**src/rtl/flag_unit_pkg.sv**
```systemverilog
// Shared definitions for the condition-code path: branch condition codes,
// flag bit positions inside the {V,N,Z} vector, reset default and the ALU
// write-mask decode.
package flag_unit_pkg;

  // Branch condition codes (3-bit field of the branch instruction)
  localparam logic [2:0] COND_NEQ  = 3'b000;
  localparam logic [2:0] COND_EQ   = 3'b001;
  localparam logic [2:0] COND_GT   = 3'b010;
  localparam logic [2:0] COND_LT   = 3'b011;
  localparam logic [2:0] COND_GTE  = 3'b100;
  localparam logic [2:0] COND_LTE  = 3'b101;
  localparam logic [2:0] COND_OVFL = 3'b110;
  localparam logic [2:0] COND_UNC  = 3'b111;

  // Bit positions inside the packed {V,N,Z} flag vector
  localparam int FLAG_V = 2;
  localparam int FLAG_N = 1;
  localparam int FLAG_Z = 0;

  // Default architectural flag value out of reset
  localparam logic [2:0] RST_FLAGS_DEF = 3'b000;

  // ADD and SUB (ctrl 000x) are the only ALU ops whose V and N results are
  // meaningful; every other op only produces a valid Z.
  function automatic logic is_arith(input logic [3:0] ctrl);
    return (ctrl[3:2] == 2'b00) && (ctrl[1] == 1'b0);
  endfunction

endpackage

```
**src/rtl/flag_unit_cond_eval.sv**
```systemverilog
// Purely combinational branch-condition evaluator. Kept as its own module so
// the decode-stage hazard logic can reuse the exact same decode.
module branch_cond_eval
  import flag_unit_pkg::*;
(
  output logic       taken,
  input  logic [2:0] cond,
  input  logic       v,
  input  logic       n,
  input  logic       z
);

  // Map the condition code onto the supplied flags
  always_comb begin
    // NOTE: a default assignment before the case keeps every path driven,
    // so no latch can be inferred even if the case is later edited.
    taken = 1'b0;
    case (cond)
      COND_NEQ:  taken = ~z;
      COND_EQ:   taken = z;
      COND_GT:   taken = ~z & ~n;
      COND_LT:   taken = n;
      COND_GTE:  taken = z | ~n;
      COND_LTE:  taken = n | z;
      COND_OVFL: taken = v;
      COND_UNC:  taken = 1'b1;
      default:   taken = 1'b0;
    endcase
  end

endmodule

```
**src/rtl/flag_unit.sv**
```systemverilog
// Condition-code consumer between EX and the PC-select path. Holds the
// architectural V/N/Z flags, writes them under a per-opcode mask, resolves
// branches against the bypassed (next-edge) flags and registers the result
// as a one-cycle br_done pulse with br_taken.
module flag_unit
  import flag_unit_pkg::*;
#(
  parameter int         COND_W    = 3,
  parameter logic [2:0] RST_FLAGS = RST_FLAGS_DEF
) (
  input  logic              clk,
  input  logic              rst_n,
  input  logic              ex_valid,
  input  logic              ex_set_flags,
  input  logic [3:0]        ex_alu_ctrl,
  input  logic              alu_v,
  input  logic              alu_n,
  input  logic              alu_z,
  input  logic              br_valid,
  input  logic [COND_W-1:0] br_cond,
  input  logic              stall,
  input  logic              flush,
  output logic              flag_v,
  output logic              flag_n,
  output logic              flag_z,
  output logic              br_done,
  output logic              br_taken
);

  logic [2:0] flags_q, flags_d;
  logic       br_done_q, br_done_d;
  logic       br_taken_q, br_taken_d;
  logic       wr;
  logic       taken_byp;

  // A flag write needs a real flag-setting instruction that is neither
  // frozen by a stall nor squashed by a flush.
  assign wr = ex_valid & ex_set_flags & ~stall & ~flush;

  // Masked next-state of the flags; this is also the bypass value
  always_comb begin
    flags_d = flags_q;
    if (wr) begin
      flags_d[FLAG_Z] = alu_z;
      if (is_arith(ex_alu_ctrl)) begin
        flags_d[FLAG_V] = alu_v;
        flags_d[FLAG_N] = alu_n;
      end
    end
  end

  // Evaluate the branch against the flags as they will be after this edge,
  // so a branch right behind a flag-setter needs no bubble.
  branch_cond_eval u_cond_eval (
    .taken (taken_byp),
    .cond  (br_cond[2:0]),
    .v     (flags_d[FLAG_V]),
    .n     (flags_d[FLAG_N]),
    .z     (flags_d[FLAG_Z])
  );

  // Branch result capture: flush kills it, stall freezes it
  always_comb begin
    br_done_d  = br_done_q;
    br_taken_d = br_taken_q;
    if (flush) begin
      br_done_d = 1'b0;
    end else if (!stall) begin
      br_done_d  = br_valid;
      br_taken_d = br_valid & taken_byp;
    end
  end

  // State registers with asynchronous reset
  always_ff @(posedge clk or negedge rst_n) begin
    if (!rst_n) begin
      flags_q    <= RST_FLAGS;
      br_done_q  <= 1'b0;
      br_taken_q <= 1'b0;
    end else begin
      // NOTE: non-blocking assignments so every register samples the
      // pre-edge values regardless of statement order.
      flags_q    <= flags_d;
      br_done_q  <= br_done_d;
      br_taken_q <= br_taken_d;
    end
  end

  assign flag_v   = flags_q[FLAG_V];
  assign flag_n   = flags_q[FLAG_N];
  assign flag_z   = flags_q[FLAG_Z];
  assign br_done  = br_done_q;
  assign br_taken = br_taken_q;

endmodule
```
**config.mk**
```make
export PLATFORM = ihp-sg13g2
export DESIGN_NAME = flag_unit
export DESIGN_NICKNAME = d
export VERILOG_FILES = /design/src/rtl/flag_unit_pkg.sv /design/src/rtl/flag_unit_cond_eval.sv /design/src/rtl/flag_unit.sv
export SDC_FILE = /design/constraint.sdc
export NUM_CORES = 1
export LEC_CHECK = 0
export BUFFER_PORTS_ARGS = -buffer_cell sg13g2_buf_2
export CORE_AREA = 24 24 87 90
export DETAILED_ROUTE_END_ITERATION = 8
export DIE_AREA = 0 0 111 114
export PLACE_DENSITY_LB_ADDON = 0.25
export SYNTH_ARGS = -nofsm -noshare
export SYNTH_HDL_FRONTEND = slang
export SYNTH_SLANG_ARGS = --single-unit
```
**constraint.sdc**
```tcl
create_clock -name clk -period 1.6 [get_ports clk]
set_input_delay 0.08 -clock clk [delete_from_list [all_inputs] [get_ports clk]]
set_output_delay 0.08 -clock clk [all_outputs]
set_load 0.1 [all_outputs]
```
-- Yosys cells after proc, flatten, opt, wreduce, memory -nomap -nowiden
Cells that the tools add are included.
- add/subtract/negate cells: 0
- $mul: 0
- div/mod/pow operators: 0
- order comparisons: 0
- eq/ne operators: 8
- shifts and indexed selects: 0
- multiplexer cells: 5
- bitwise gates (word level): 12
- reductions and logical operators: 4
- operators with widths (cell ; count):
    $eq 3x3->1 const B ; 4
    $pmux 1 s8 ; 1
    $eq 3x2->1 const B ; 2
    $and 1x1->1 ; 5
    $not 1->1 ; 5
    $eq 3x1->1 const B ; 1
    $logic_not 3->1 ; 1
    $mux 3 ; 1
    $logic_not 2->1 ; 1
    $mux 1 ; 2
    $mux 2 ; 1
    $ne 2x1->1 const B ; 1
    $or 1x1->1 ; 2
    $reduce_and 2->1 ; 1
    $logic_and 1x1->1 ; 1
- register bits after elaboration: 5
- bits in latches: 0
- bits in writable memories: 0
- bits in read-only memories: 0
- bits of input ports: 17
- output and inout bits: 5
- word-level logic and storage cells: 32
- memories kept: 0

-- Logic depth before layout (Yosys ltp)
Gate-level depths: netlist of run 1.
- depth after elaboration: 8
- gate-level depth with buffers: 6

-- Modules after synthesis
From an unflattened synthesis of run 1, not the netlist that was laid out.
- cell total of the unflattened synthesis: 29
- area, all modules: 502.6 um2
- modules (own cells, without submodules) (module ; instances ; cells an instance ; area each (um2) ; sequential area each (um2)):
    flag_unit ; 1 ; 18 ; 395.5 ; 244.9
    branch_cond_eval ; 1 ; 11 ; 107.0 ; 0.0

-- Worst setup path after synthesis of run 1
No wires, ideal clock.
- kind: register to register
- start point: register flags_q[1]
- end point: register br_taken_q (netlist: br_taken)
- library setup time: 0.124 ns
- arrival: 1.024 ns
- required time: 1.476 ns
- slack: 0.452 ns
- stages on the path, launching flop included: 6
- path buffers: 0
- path through: dfrbpq_1 > nor2b_1 > o21ai_1 > mux2_1 > a221oi_1 > nor3_1
- longest elaborated chain between the ends: 6
- elaborated cells between the ends (all ways): 8
- ends and longest elaborated chain (element ; line ; RTL):
    start, declared ; flag_unit.sv:30 ; logic [2:0] flags_q, flags_d;
    start signal, assigned ; flag_unit.sv:83 ; flags_q <= flags_d;
    $mux 2 ; flag_unit.sv:45 ; if (is_arith(ex_alu_ctrl)) begin
    $mux 3 * ; flag_unit.sv:43 ; if (wr) begin
    $not 1->1 ; flag_unit_cond_eval.sv:21, flag_unit_cond_eval.sv:23 ;
    $or 1x1->1 / $and 1x1->1 (equally long branches) ; flag_unit_cond_eval.sv:23, flag_unit_cond_eval.sv:21 ;
    $pmux 1 s8 * ; flag_unit_cond_eval.sv:18 ; case (cond)
    $and 1x1->1 * ; flag_unit.sv:70 ; br_taken_d = br_valid & taken_byp;
    end signal, assigned ; flag_unit.sv:85 ; br_taken_q <= br_taken_d;
    end, declared ; flag_unit.sv:32 ; logic br_taken_q, br_taken_d;
Mark *: on every way between the ends. The rest lies on a longest branch, timed or not.
A chain may end at the register's enable or synchronous reset.

-- Worst setup path after layout of run 1
- start point: input flush
- end point: register br_taken_q (netlist: br_taken)
- longest elaborated chain between the ends: 7
- elaborated cells between the ends (all ways): 11
- ends and longest elaborated chain (element ; line ; RTL):
    start, declared ; flag_unit.sv:22 ; input logic flush,
    $not 1->1 (no line) * ; - ;
    $and 1x1->1 ; flag_unit.sv:38 ; assign wr = ex_valid & ex_set_flags & ~stall & ~flush;
    $mux 3 ; flag_unit.sv:43 ;
    $not 1->1 (on tied branches) ; flag_unit_cond_eval.sv:21, flag_unit_cond_eval.sv:23, flag_unit_cond_eval.sv:19 ;
    $or 1x1->1 / $and 1x1->1 (equally long branches) ; flag_unit_cond_eval.sv:23, flag_unit_cond_eval.sv:21 ;
    $pmux 1 s8 ; flag_unit_cond_eval.sv:18 ;
    $and 1x1->1 ; flag_unit.sv:70 ;
Marked as above.

==> out/results.tsv, run 1 <==
metric	value	unit
fp.dieW	111	um
coreArea	3800	sq um
track_usage	0.0220	
cts_made_buffers	3	
fin_nets	90	
seq_area_frac_synth	0.346	
final_util	0.239	
syn2layout_area_growth	28.2	%
power	0.000383	W
cts_buffer_depth	2	
diodes	0	
crit_path_end_kind	flop	
viasPerCell	5.15	
cellLeakagePower	182	nW
rows	16	
netlist_instances	49	
synth_cell_types	19	
dr_wl_metal3	877	um
dpl.hpwl	1560	um
status	finished clean	
yosys_warnings	1	
boundaryPins	22	
drc	0	
dr.pass1.iters	4	
die_area	12700	sq um
overflow	0	
fin_worst_skew	0.00345	ns
routed_wl	1770	um
synth_fp_nets	66	
first_global_vias	454	
hold_viol	0	
final.min_clock_period	1.08	ns
cts_setup_buffers	0	
period_share	0.673	
dp_cells	68	
tap_cells	0	
min_path_cells	2	
rsz0062_at_grt	false	
r2r_slack	0.71	ns
vdd_drop_max	0.511	mV
clk_pin_slew_worst_paths	0.04	ns
route.metal4.wl	0	um
gp_congestion	0.512	
clockRootBuffer	buf_2	
htree_levels	1	
top_layer_used	Metal3	
synth_area_per_cell	14.4	sq um
start_util	0.186	
antenna_left	0	
relSlewSlack	0.871	
cap_violations	0	
cts_tree	built	
netlist_area	708	sq um
grt_pass1_wl	2830	um
max_clock_freq	928	MHz
cp.arrival	1.10	ns
synth_flop_cell	dfrbpq_1	
critPathLaunchType	input port	
p_per_area	423	nW/um^2
drt_iter0_markers	30	
setup-tns-final	0	ns
drive_gt1_frac	0.333	
grt_max_degree	9	
drv_slew	0	
netlist.area_leader.share	0.346	
antenna_found_initial	0	
cts.sinks	5	
synthTopCellsByArea	dfrbpq_1, mux2_1, nor2b_1	
hold_buffers	0	
r2r_cells	5	
port_buffers	20	
crit_fanout	5	
finalSetupViolCount	0	
max_slew.worst_pin.slew	0.323	ns
die_h	114	um
crit_type	in2reg	
drv_fanout	0	
cp.required	1.63	ns
num_vias	371	
metal2_length	896	um
wl_per_cell	24.6	um
insertion_delay	0.14	ns
whs	0.0585	ns
worstHoldPathType	in2reg	
cts-resized-gates	0	
ys_ff_latch	5	
synth_top_area_cell	dfrbpq_1	
final_cells	72	
synth_stat cells, types with 3 or more instances:
cell type  number
nand2_1         6
a21oi_1         3
nand2b_1        4
dfrbpq_1        5
nor2b_1         5
mux2_1          5
o21ai_1         3
report_power, final:
part	internal, W	switching [W]
Clock	0.0000386	0.0000306
Combinational	0.0000377	0.0000797
Sequential	0.000189	0.00000805
Total	0.000265	0.000118
cell families after synthesis:
group / Yosys count / share of synthesized area
DFF: 5 / 0.346
buffers and inverters: 3 / 0.0385
muxes: 5 / 0.128
and+or+nand+nor: 28 / 0.369
AOI/OAI and AO/OA: 8 / 0.118
placed cells by master (no fill, tap or decap):
cell,count
a21oi_1,3
a221oi_1,2
and2_1,2
and3_1,1
buf_1,1
buf_2,23
dfrbpq_1,5
inv_1,2
mux2_1,5
nand2_1,6
nand2b_1,4
nand3_1,2
nor2_1,1
nor2b_1,5
nor3_1,2
nor4_1,2
nor4_2,1
o21ai_1,3
or2_1,2
area by class of cell:
| type | instances | area, sq um |
|---|---|---|
| fillers | 288 | 2900 |
| multi-input cells | 41 | 435 |
| flip-flops and latches | 5 | 245 |
| repair buffers | 21 | 189 |
| clock buffers | 3 | 27.2 |
| clock inverters | 1 | 5.44 |
| inverters | 1 | 5.44 |
final timing paths:
check	from	end
max	flush	br_taken$_DFFE_PN0P_
min	flush	br_done$_DFFE_PN0P_
max reg2reg	flags_q[1]$_DFF_PN0_	br_taken$_DFFE_PN0P_
min reg2reg	br_done$_DFFE_PN0P_	br_done$_DFFE_PN0P_
max in group asynchronous	rst_n	flags_q[2]$_DFF_PN0_
min in group asynchronous	rst_n	flags_q[0]$_DFF_PN0_
worst max-delay path: stages:
cell,delay (ns)
buf_2,0.06
or2_1,0.16
nor4_2,0.32
mux2_1,0.25
a221oi_1,0.15
nor3_1,0.07
through the flow:
| step | setup WS [ns] | cell area [sq um] |
|---|---|---|
| 3_5_place_dp | 0.362 | 875 |
| 2_1_floorplan | 0.452 | 708 |
| 6_report | 0.523 | 907 |
| 3_3_place_gp | 0.390 | 875 |
| 5_1_grt | 0.426 | 907 |
| 4_1_cts | 0.517 | 907 |
metal layers:
metal / global-route usage / vias up
Metal5: 0 / -
Metal4: 0 / 0
Metal3: 0.0378 / 0
Metal2: 0.0521 / 149
Metal1: - / 222
state kept, by name, indices dropped and copies added, names as in the netlist:
name / cells
br_done: 1
br_taken: 1
flags_q: 3
No activity file was read; power rests on OpenSTA's default activity.
==> run 2, diff against run 1 <==
Settings changed: ABC_AREA set to 1.
Clock period 1.6 ns to 1.1 ns, I/O delays scaled along.
==> run 2 against run 1 <==
  * Critical endpoint unchanged
  * Critical path depth up 5
  * Largest power group unchanged
  * Critical path type unchanged
  * Design area down 8.8%
  * Sequential power up 43%
  * Sequential cell count unchanged
  * Utilization down 2.1 points
==> out/results.tsv, run 2 <==
metric	value	unit	change
status	finished clean		
period_share	0.676		
dr.pass1.iters	4		unchanged
crit_fanout	3		-2
cts_buffer_depth	2		unchanged
hold_buffers	0		unchanged
cellLeakagePower	187	nW	+2.7%
synth_top_area_cell	dfrbpq_1		
first_global_vias	399		-12%
crit_type	in2reg		
drv_slew	0		unchanged
worstHoldPathType	in2reg		
fp.dieW	111	um	unchanged
route.metal4.wl	14	um	+14 um
cts_setup_buffers	0		unchanged
ys_ff_latch	5		unchanged
final.min_clock_period	0.744	ns	
pwr-share-clk	0.188		+0.007
final_cell_mix	buf_2, nand2_1, nand3_1		
cap_violations	0		unchanged
regMostFlops	flags_q		
cts-resized-gates	0		unchanged
track_usage	0.0191		-0.00296
rsz0062_at_grt	false		
crit_path_end_kind	flop		
synthTopCellsByArea	dfrbpq_1, nand2_1, nand3_1		
crit_path_start	stall		
die_h	114	um	unchanged
cts_made_buffers	3		unchanged
finalSetupViolCount	0		unchanged
rows	16		unchanged
netlist_instances	50		+2.0%
start_util	0.161		-0.0248
dpl.hpwl	1440	um	-7.8%
overflow	0		unchanged
clk_pin_slew_worst_paths	0.04	ns	about the same
drv_fanout	0		unchanged
critPathLaunchType	input port		
routed_wl	1620	um	-8.9%
cp.arrival	0.78	ns	-0.32 ns
coreArea	3800	sq um	unchanged
relSlewSlack	0.913		+0.0420
diodes	0		unchanged
setup-tns-final	0	ns	unchanged
syn2layout_area_growth	34.9	%	
antenna_left	0		unchanged
yosys_warnings	1		unchanged
max_clock_freq	1340	MHz	
r2r-start	flags_q[1]$_DFF_PN0_		
synth_cell_types	9		-10
insertion_delay	0.14	ns	about the same
drive_gt1_frac	0.405		+0.0721
fin_nets	92		+2.2%
viasPerCell	4.92		-4.5%
synth.most_common_cell	nand2_1		
cts.sinks	5		unchanged
seq_area_frac_synth	0.399		+0.0533
p_per_area	663	nW/um^2	+57%
comb_power_share	0.298		-0.008
netlist_top_cells_count	nand2_1, nand3_1, inv_1		
wl_per_cell	21.8	um	-11%
synth_fp_nets	67		+1.5%
drc	0		unchanged
gp_congestion	0.540		+5.5%
drt_iter0_markers	29		-3.3%
seqPwrFrac	0.514		about the same
final_common_cell	buf_2		
fin_worst_skew	0.00197	ns	-0.00148 ns
metal2_length	752	um	-16%
max_slew.worst_pin.slew	0.218	ns	-0.105 ns
antenna_found_initial	0		unchanged
netlist_area	613	sq um	-13%
synth_area_per_cell	12.3	sq um	-15%
n_fill_cell	291		+1.0%
synth_flop_cell	dfrbpq_1		
clockRootBuffer	buf_2		
intPower	0.000375	W	+41%
sw_frac_of_total	0.317		+0.00858
vdd_drop_max	1.59	mV	+210%
largest_reg_flops	3		unchanged
boundaryPins	22		unchanged
hold_viol	0		unchanged
dr_wl_metal3	849	um	-3.2%
cp.required	1.13	ns	-0.50 ns
cts_tree	built		
netlist.area_leader.share	0.399		+0.0533
htree_levels	1		unchanged
die_area	12700	sq um	unchanged
port_buffers	20		unchanged
grt_max_degree	6		-3
num_vias	364		-1.9%
switching_power	0.000174	W	+47%
place_area	795	sq um	-9.1%
design_area	827	sq um	-8.8%
tap_cells	0		unchanged
grt_pass1_wl	2410	um	-15%
hold_path.startpoint	br_valid		
## run 2: cells by family (layout without fill, tap and decap cells)
group                  Yosys count  count (layout)  synth area share
buffers and inverters            8              32            0.0888
DFF                              5               5             0.399
and+or+nand+nor                 37              37             0.512
## run 2: area by class of cell
class,instances,area [sq um],share of cell area
clock buffer,3,27.2,0.0329
clock inverter,1,5.44,0.00658
inverter,8,54.4,0.0658
multi-input combinational,37,314,0.379
sequential,5,245,0.296
timing repair buffer,20,181,0.219
## run 2: worst paths after layout
kind | cells after the start | end | slack (ns)
max | 11 | br_taken$_DFFE_PN0P_ | 0.36
min | 3 | br_done$_DFFE_PN0P_ | 0.09
max reg2reg | 7 | br_taken$_DFFE_PN0P_ | 0.38
min reg2reg | 2 | br_taken$_DFFE_PN0P_ | 0.29
max in group asynchronous | 1 | flags_q[0]$_DFF_PN0_ | 0.95
min in group asynchronous | 1 | br_taken$_DFFE_PN0P_ | 0.13
## run 2: through the flow
stage	hold slack, ns	util	power (W)	cells	setup WS [ns]
floorplan	0.152	-	0.000400	50	0.0827
global placement	0.245	0.209	0.000451	70	0.186
detailed placement	0.243	0.209	0.000452	70	0.180
CTS	0.0925	0.218	0.000556	74	0.335
global route	0.0883	0.218	0.000580	74	0.207
finish	0.0908	0.218	0.000549	74	0.356
## run 2: per-layer routing
metal,track usage,part of all wire,up-vias
Metal1,-,-,209
Metal3,0.0332,0.53,2
Metal5,0,0,-
Metal4,0,0.0087,0
Metal2,0.0444,0.47,153
## run 2: power by group through the flow
stage | clock network, W | registers [W] | logic [W]
floorplan | 0 | 0.000362 | 0.0000374
global placement | 0 | 0.000284 | 0.000166
detailed placement | 0 | 0.000285 | 0.000167
CTS | 0.000106 | 0.000283 | 0.000167
global route | 0.000118 | 0.000283 | 0.000178
finish | 0.000103 | 0.000282 | 0.000164
## run 2: critical path, stage by stage
cell,delay (ns)
buf_2,0.08
inv_4,0.03
nand2_2,0.06
nor2_2,0.08
nand3_1,0.14
nand2_2,0.07
nand2_1,0.05
nand2_1,0.04
nand3_1,0.08
nand2_1,0.05
nand2_1,0.04
==> run 3, diff against run 2 <==
Clock period 1.1 ns to 0.8 ns, I/O delays scaled along.
==> run 3 against run 2 <==
  * Cell count increased by 14%
  * First-iteration DRC count decreased by 6.9%
  * Critical path depth unchanged
  * Highest routed layer unchanged
  * Power increased by 45%
  * Die area unchanged
  * Clock-buffer cell count unchanged
  * Clock skew decreased by 0.0010 ns
  * Worst hold slack got worse by 0.012 ns
  * Largest cell class unchanged
  * Utilization increased by 4.1 points
==> out/results.tsv, run 3 (synthesized netlist as in run 2, its figures left out) <==
metric	value	unit	change
status	finished clean		
r2r_slack	0.10	ns	-0.28 ns
final_common_cell	buf_2		
drc	0		unchanged
r2r-end	br_taken$_DFFE_PN0P_		
boundaryPins	22		unchanged
relSlewSlack	0.913		about the same
fin_nets	102		+11%
port_buffers	20		unchanged
hold_path.startpoint	br_valid		
routed_wl	1750	um	+8.1%
diodes	0		unchanged
cellLeakagePower	179	nW	-4.2%
largest_reg_flops	3		unchanged
antenna_left	0		unchanged
whs_endpoint	br_done$_DFFE_PN0P_		
htree_levels	1		unchanged
viasPerCell	4.89		-0.53%
drive_gt1_frac	0.452		+0.0470
r2r_cells	8		+1
grt_max_degree	6		unchanged
cts.sinks	5		unchanged
wl_per_cell	20.8	um	-4.8%
worstHoldPathType	in2reg		
max_clock_freq	1420	MHz	
antenna_found_initial	0		unchanged
clockRootBuffer	buf_2		
final_cell_mix	buf_2, nand3_1, nand2_1		
intPower	0.000544	W	+45%
crit_chain	buf_16, inv_8, nand2_2, nor2_2, nand3_1, nand2_2, nand2_2, nand2_1, nand3_1, nand2_1, nand2_1		
cts_made_buffers	3		unchanged
overflow	0		unchanged
worst-path-stages	11		unchanged
die_h	114	um	unchanged
n_fill_cell	284		-2.4%
fp.dieW	111	um	unchanged
period_share	0.883		
first_global_vias	412		+3.3%
grt_pass1_wl	2640	um	+9.2%
insertion_delay	0.14	ns	about the same
path_buf_inv	2		unchanged
cap_violations	0		unchanged
critPathMaxStageDelay	0.16	ns	+0.02 ns
cts_buffer_depth	2		unchanged
regMostFlops	flags_q		
rows	16		unchanged
track_usage	0.0207		+0.00164
min_path_cells	3		unchanged
finalSetupViolCount	0		unchanged
coreArea	3800	sq um	unchanged
switching_power	0.000254	W	+46%
drv_slew	0		unchanged
clk_pin_slew_worst_paths	0.04	ns	about the same
cp.required	0.83	ns	-0.30 ns
hold_viol	0		unchanged
hold_buffers	0		unchanged
whs	0.0790	ns	-0.0118 ns
dr.pass1.iters	4		unchanged
syn2layout_area_growth	60.1	%	
sw_frac_of_total	0.319		+0.00126
p_per_area	813	nW/um^2	+23%
crit_path_end_kind	flop		
seqPwrFrac	0.495		-0.019
rsz0062_at_grt	true		
r2r-start	flags_q[0]$_DFF_PN0_		
num_vias	411		+13%
cp_top_family	simple AND/OR/NAND/NOR gates		
vdd_drop_max	2.66	mV	+67%
comb_power_share	0.324		+0.026
setup-tns-final	0	ns	unchanged
cts_tree	built		
fin_worst_skew	0.000950	ns	-0.00103 ns
crit_fanout	3		unchanged
slowest_stage	nand3_1		
drv_fanout	0		unchanged
dpl.hpwl	1510	um	+4.9%
critPathLaunchType	input port		
tap_cells	0		unchanged
gp_congestion	0.541		+0.28%
pwr-share-clk	0.181		-0.007
die_area	12700	sq um	unchanged
drt_iter0_markers	27		-6.9%
max_slew.worst_pin.slew	0.218	ns	-0.0000489 ns
cp.arrival	0.74	ns	-0.04 ns
crit_type	in2reg		
start_util	0.161		unchanged
final.min_clock_period	0.706	ns	
## run 3: cell types whose count changed in the layout (fill, tap and decap cells not counted), moves of 2 or more
cell	before	now
buf_2	23	21
nand2_2	3	8
buf_1	0	10
dfrbpq_1	5	2
nand2_1	16	11
dfrbpq_2	0	3
## run 3: power by group through the flow
stage                     registers, W   logic, W  clock network [W]
final                         0.000395   0.000259           0.000145
after global routing          0.000397   0.000277           0.000173
after CTS                     0.000396   0.000240           0.000149
after detailed placement      0.000399   0.000240                  0
after global placement        0.000398   0.000240                  0
after floorplan               0.000506  0.0000537                  0
## run 3: how the worst max path moves through the flow
stage | from | end | slack, ns
final | flush | br_taken$_DFFE_PN0P_ | 0.09
after global routing | flush | br_taken$_DFFE_PN0P_ | -0.02
after CTS | stall | br_taken$_DFFE_PN0P_ | 0.1
after detailed placement | stall | br_taken$_DFFE_PN0P_ | -0.06
after global placement | stall | br_taken$_DFFE_PN0P_ | -0.06
after floorplan | flags_q[0]$_DFF_PN0_ | br_taken$_DFFE_PN0P_ | -0.01
## run 3: worst reg2reg max path: cells and delay by family (launching register included)
kind             cells  stage delay, ns
flip-flops           1            0.19
AND/OR/NAND/NOR      8            0.39
## run 3: layout make-up
| class | count | area (sq um) | share of cell area |
|---|---|---|---|
| Sequential cell | 5 | 250 | 0.255 |
| Timing Repair Buffer | 30 | 305 | 0.311 |
| Multi-Input combinational cell | 37 | 332 | 0.338 |
| Inverter | 8 | 61.7 | 0.0628 |
| Clock buffer | 3 | 27.2 | 0.0277 |
| Clock inverter | 1 | 5.44 | 0.00555 |
## run 3: metal layers
metal	track usage	wire (um)
Metal2	0.0482	806
Metal3	0.0361	918
Metal4	0	22
Metal5	0	0
## run 3: through the flow
step | worst slack (ns) | instance area (sq um) | std cells | power [W] | utilization
2_1_floorplan | -0.00991 | 630 | 50 | 0.000560 | -
3_3_place_gp | -0.0637 | 869 | 78 | 0.000638 | 0.229
3_5_place_dp | -0.0574 | 869 | 78 | 0.000639 | 0.229
4_1_cts | 0.0987 | 902 | 82 | 0.000785 | 0.237
5_1_grt | -0.0177 | 982 | 84 | 0.000847 | 0.258
6_report | 0.0940 | 982 | 84 | 0.000798 | 0.258
## run 3: what timing repair did
item / CTS / global route
resized for setup: 0 / 6
setup endpoints to repair: 0 / 1
setup buffers: 0 / 2
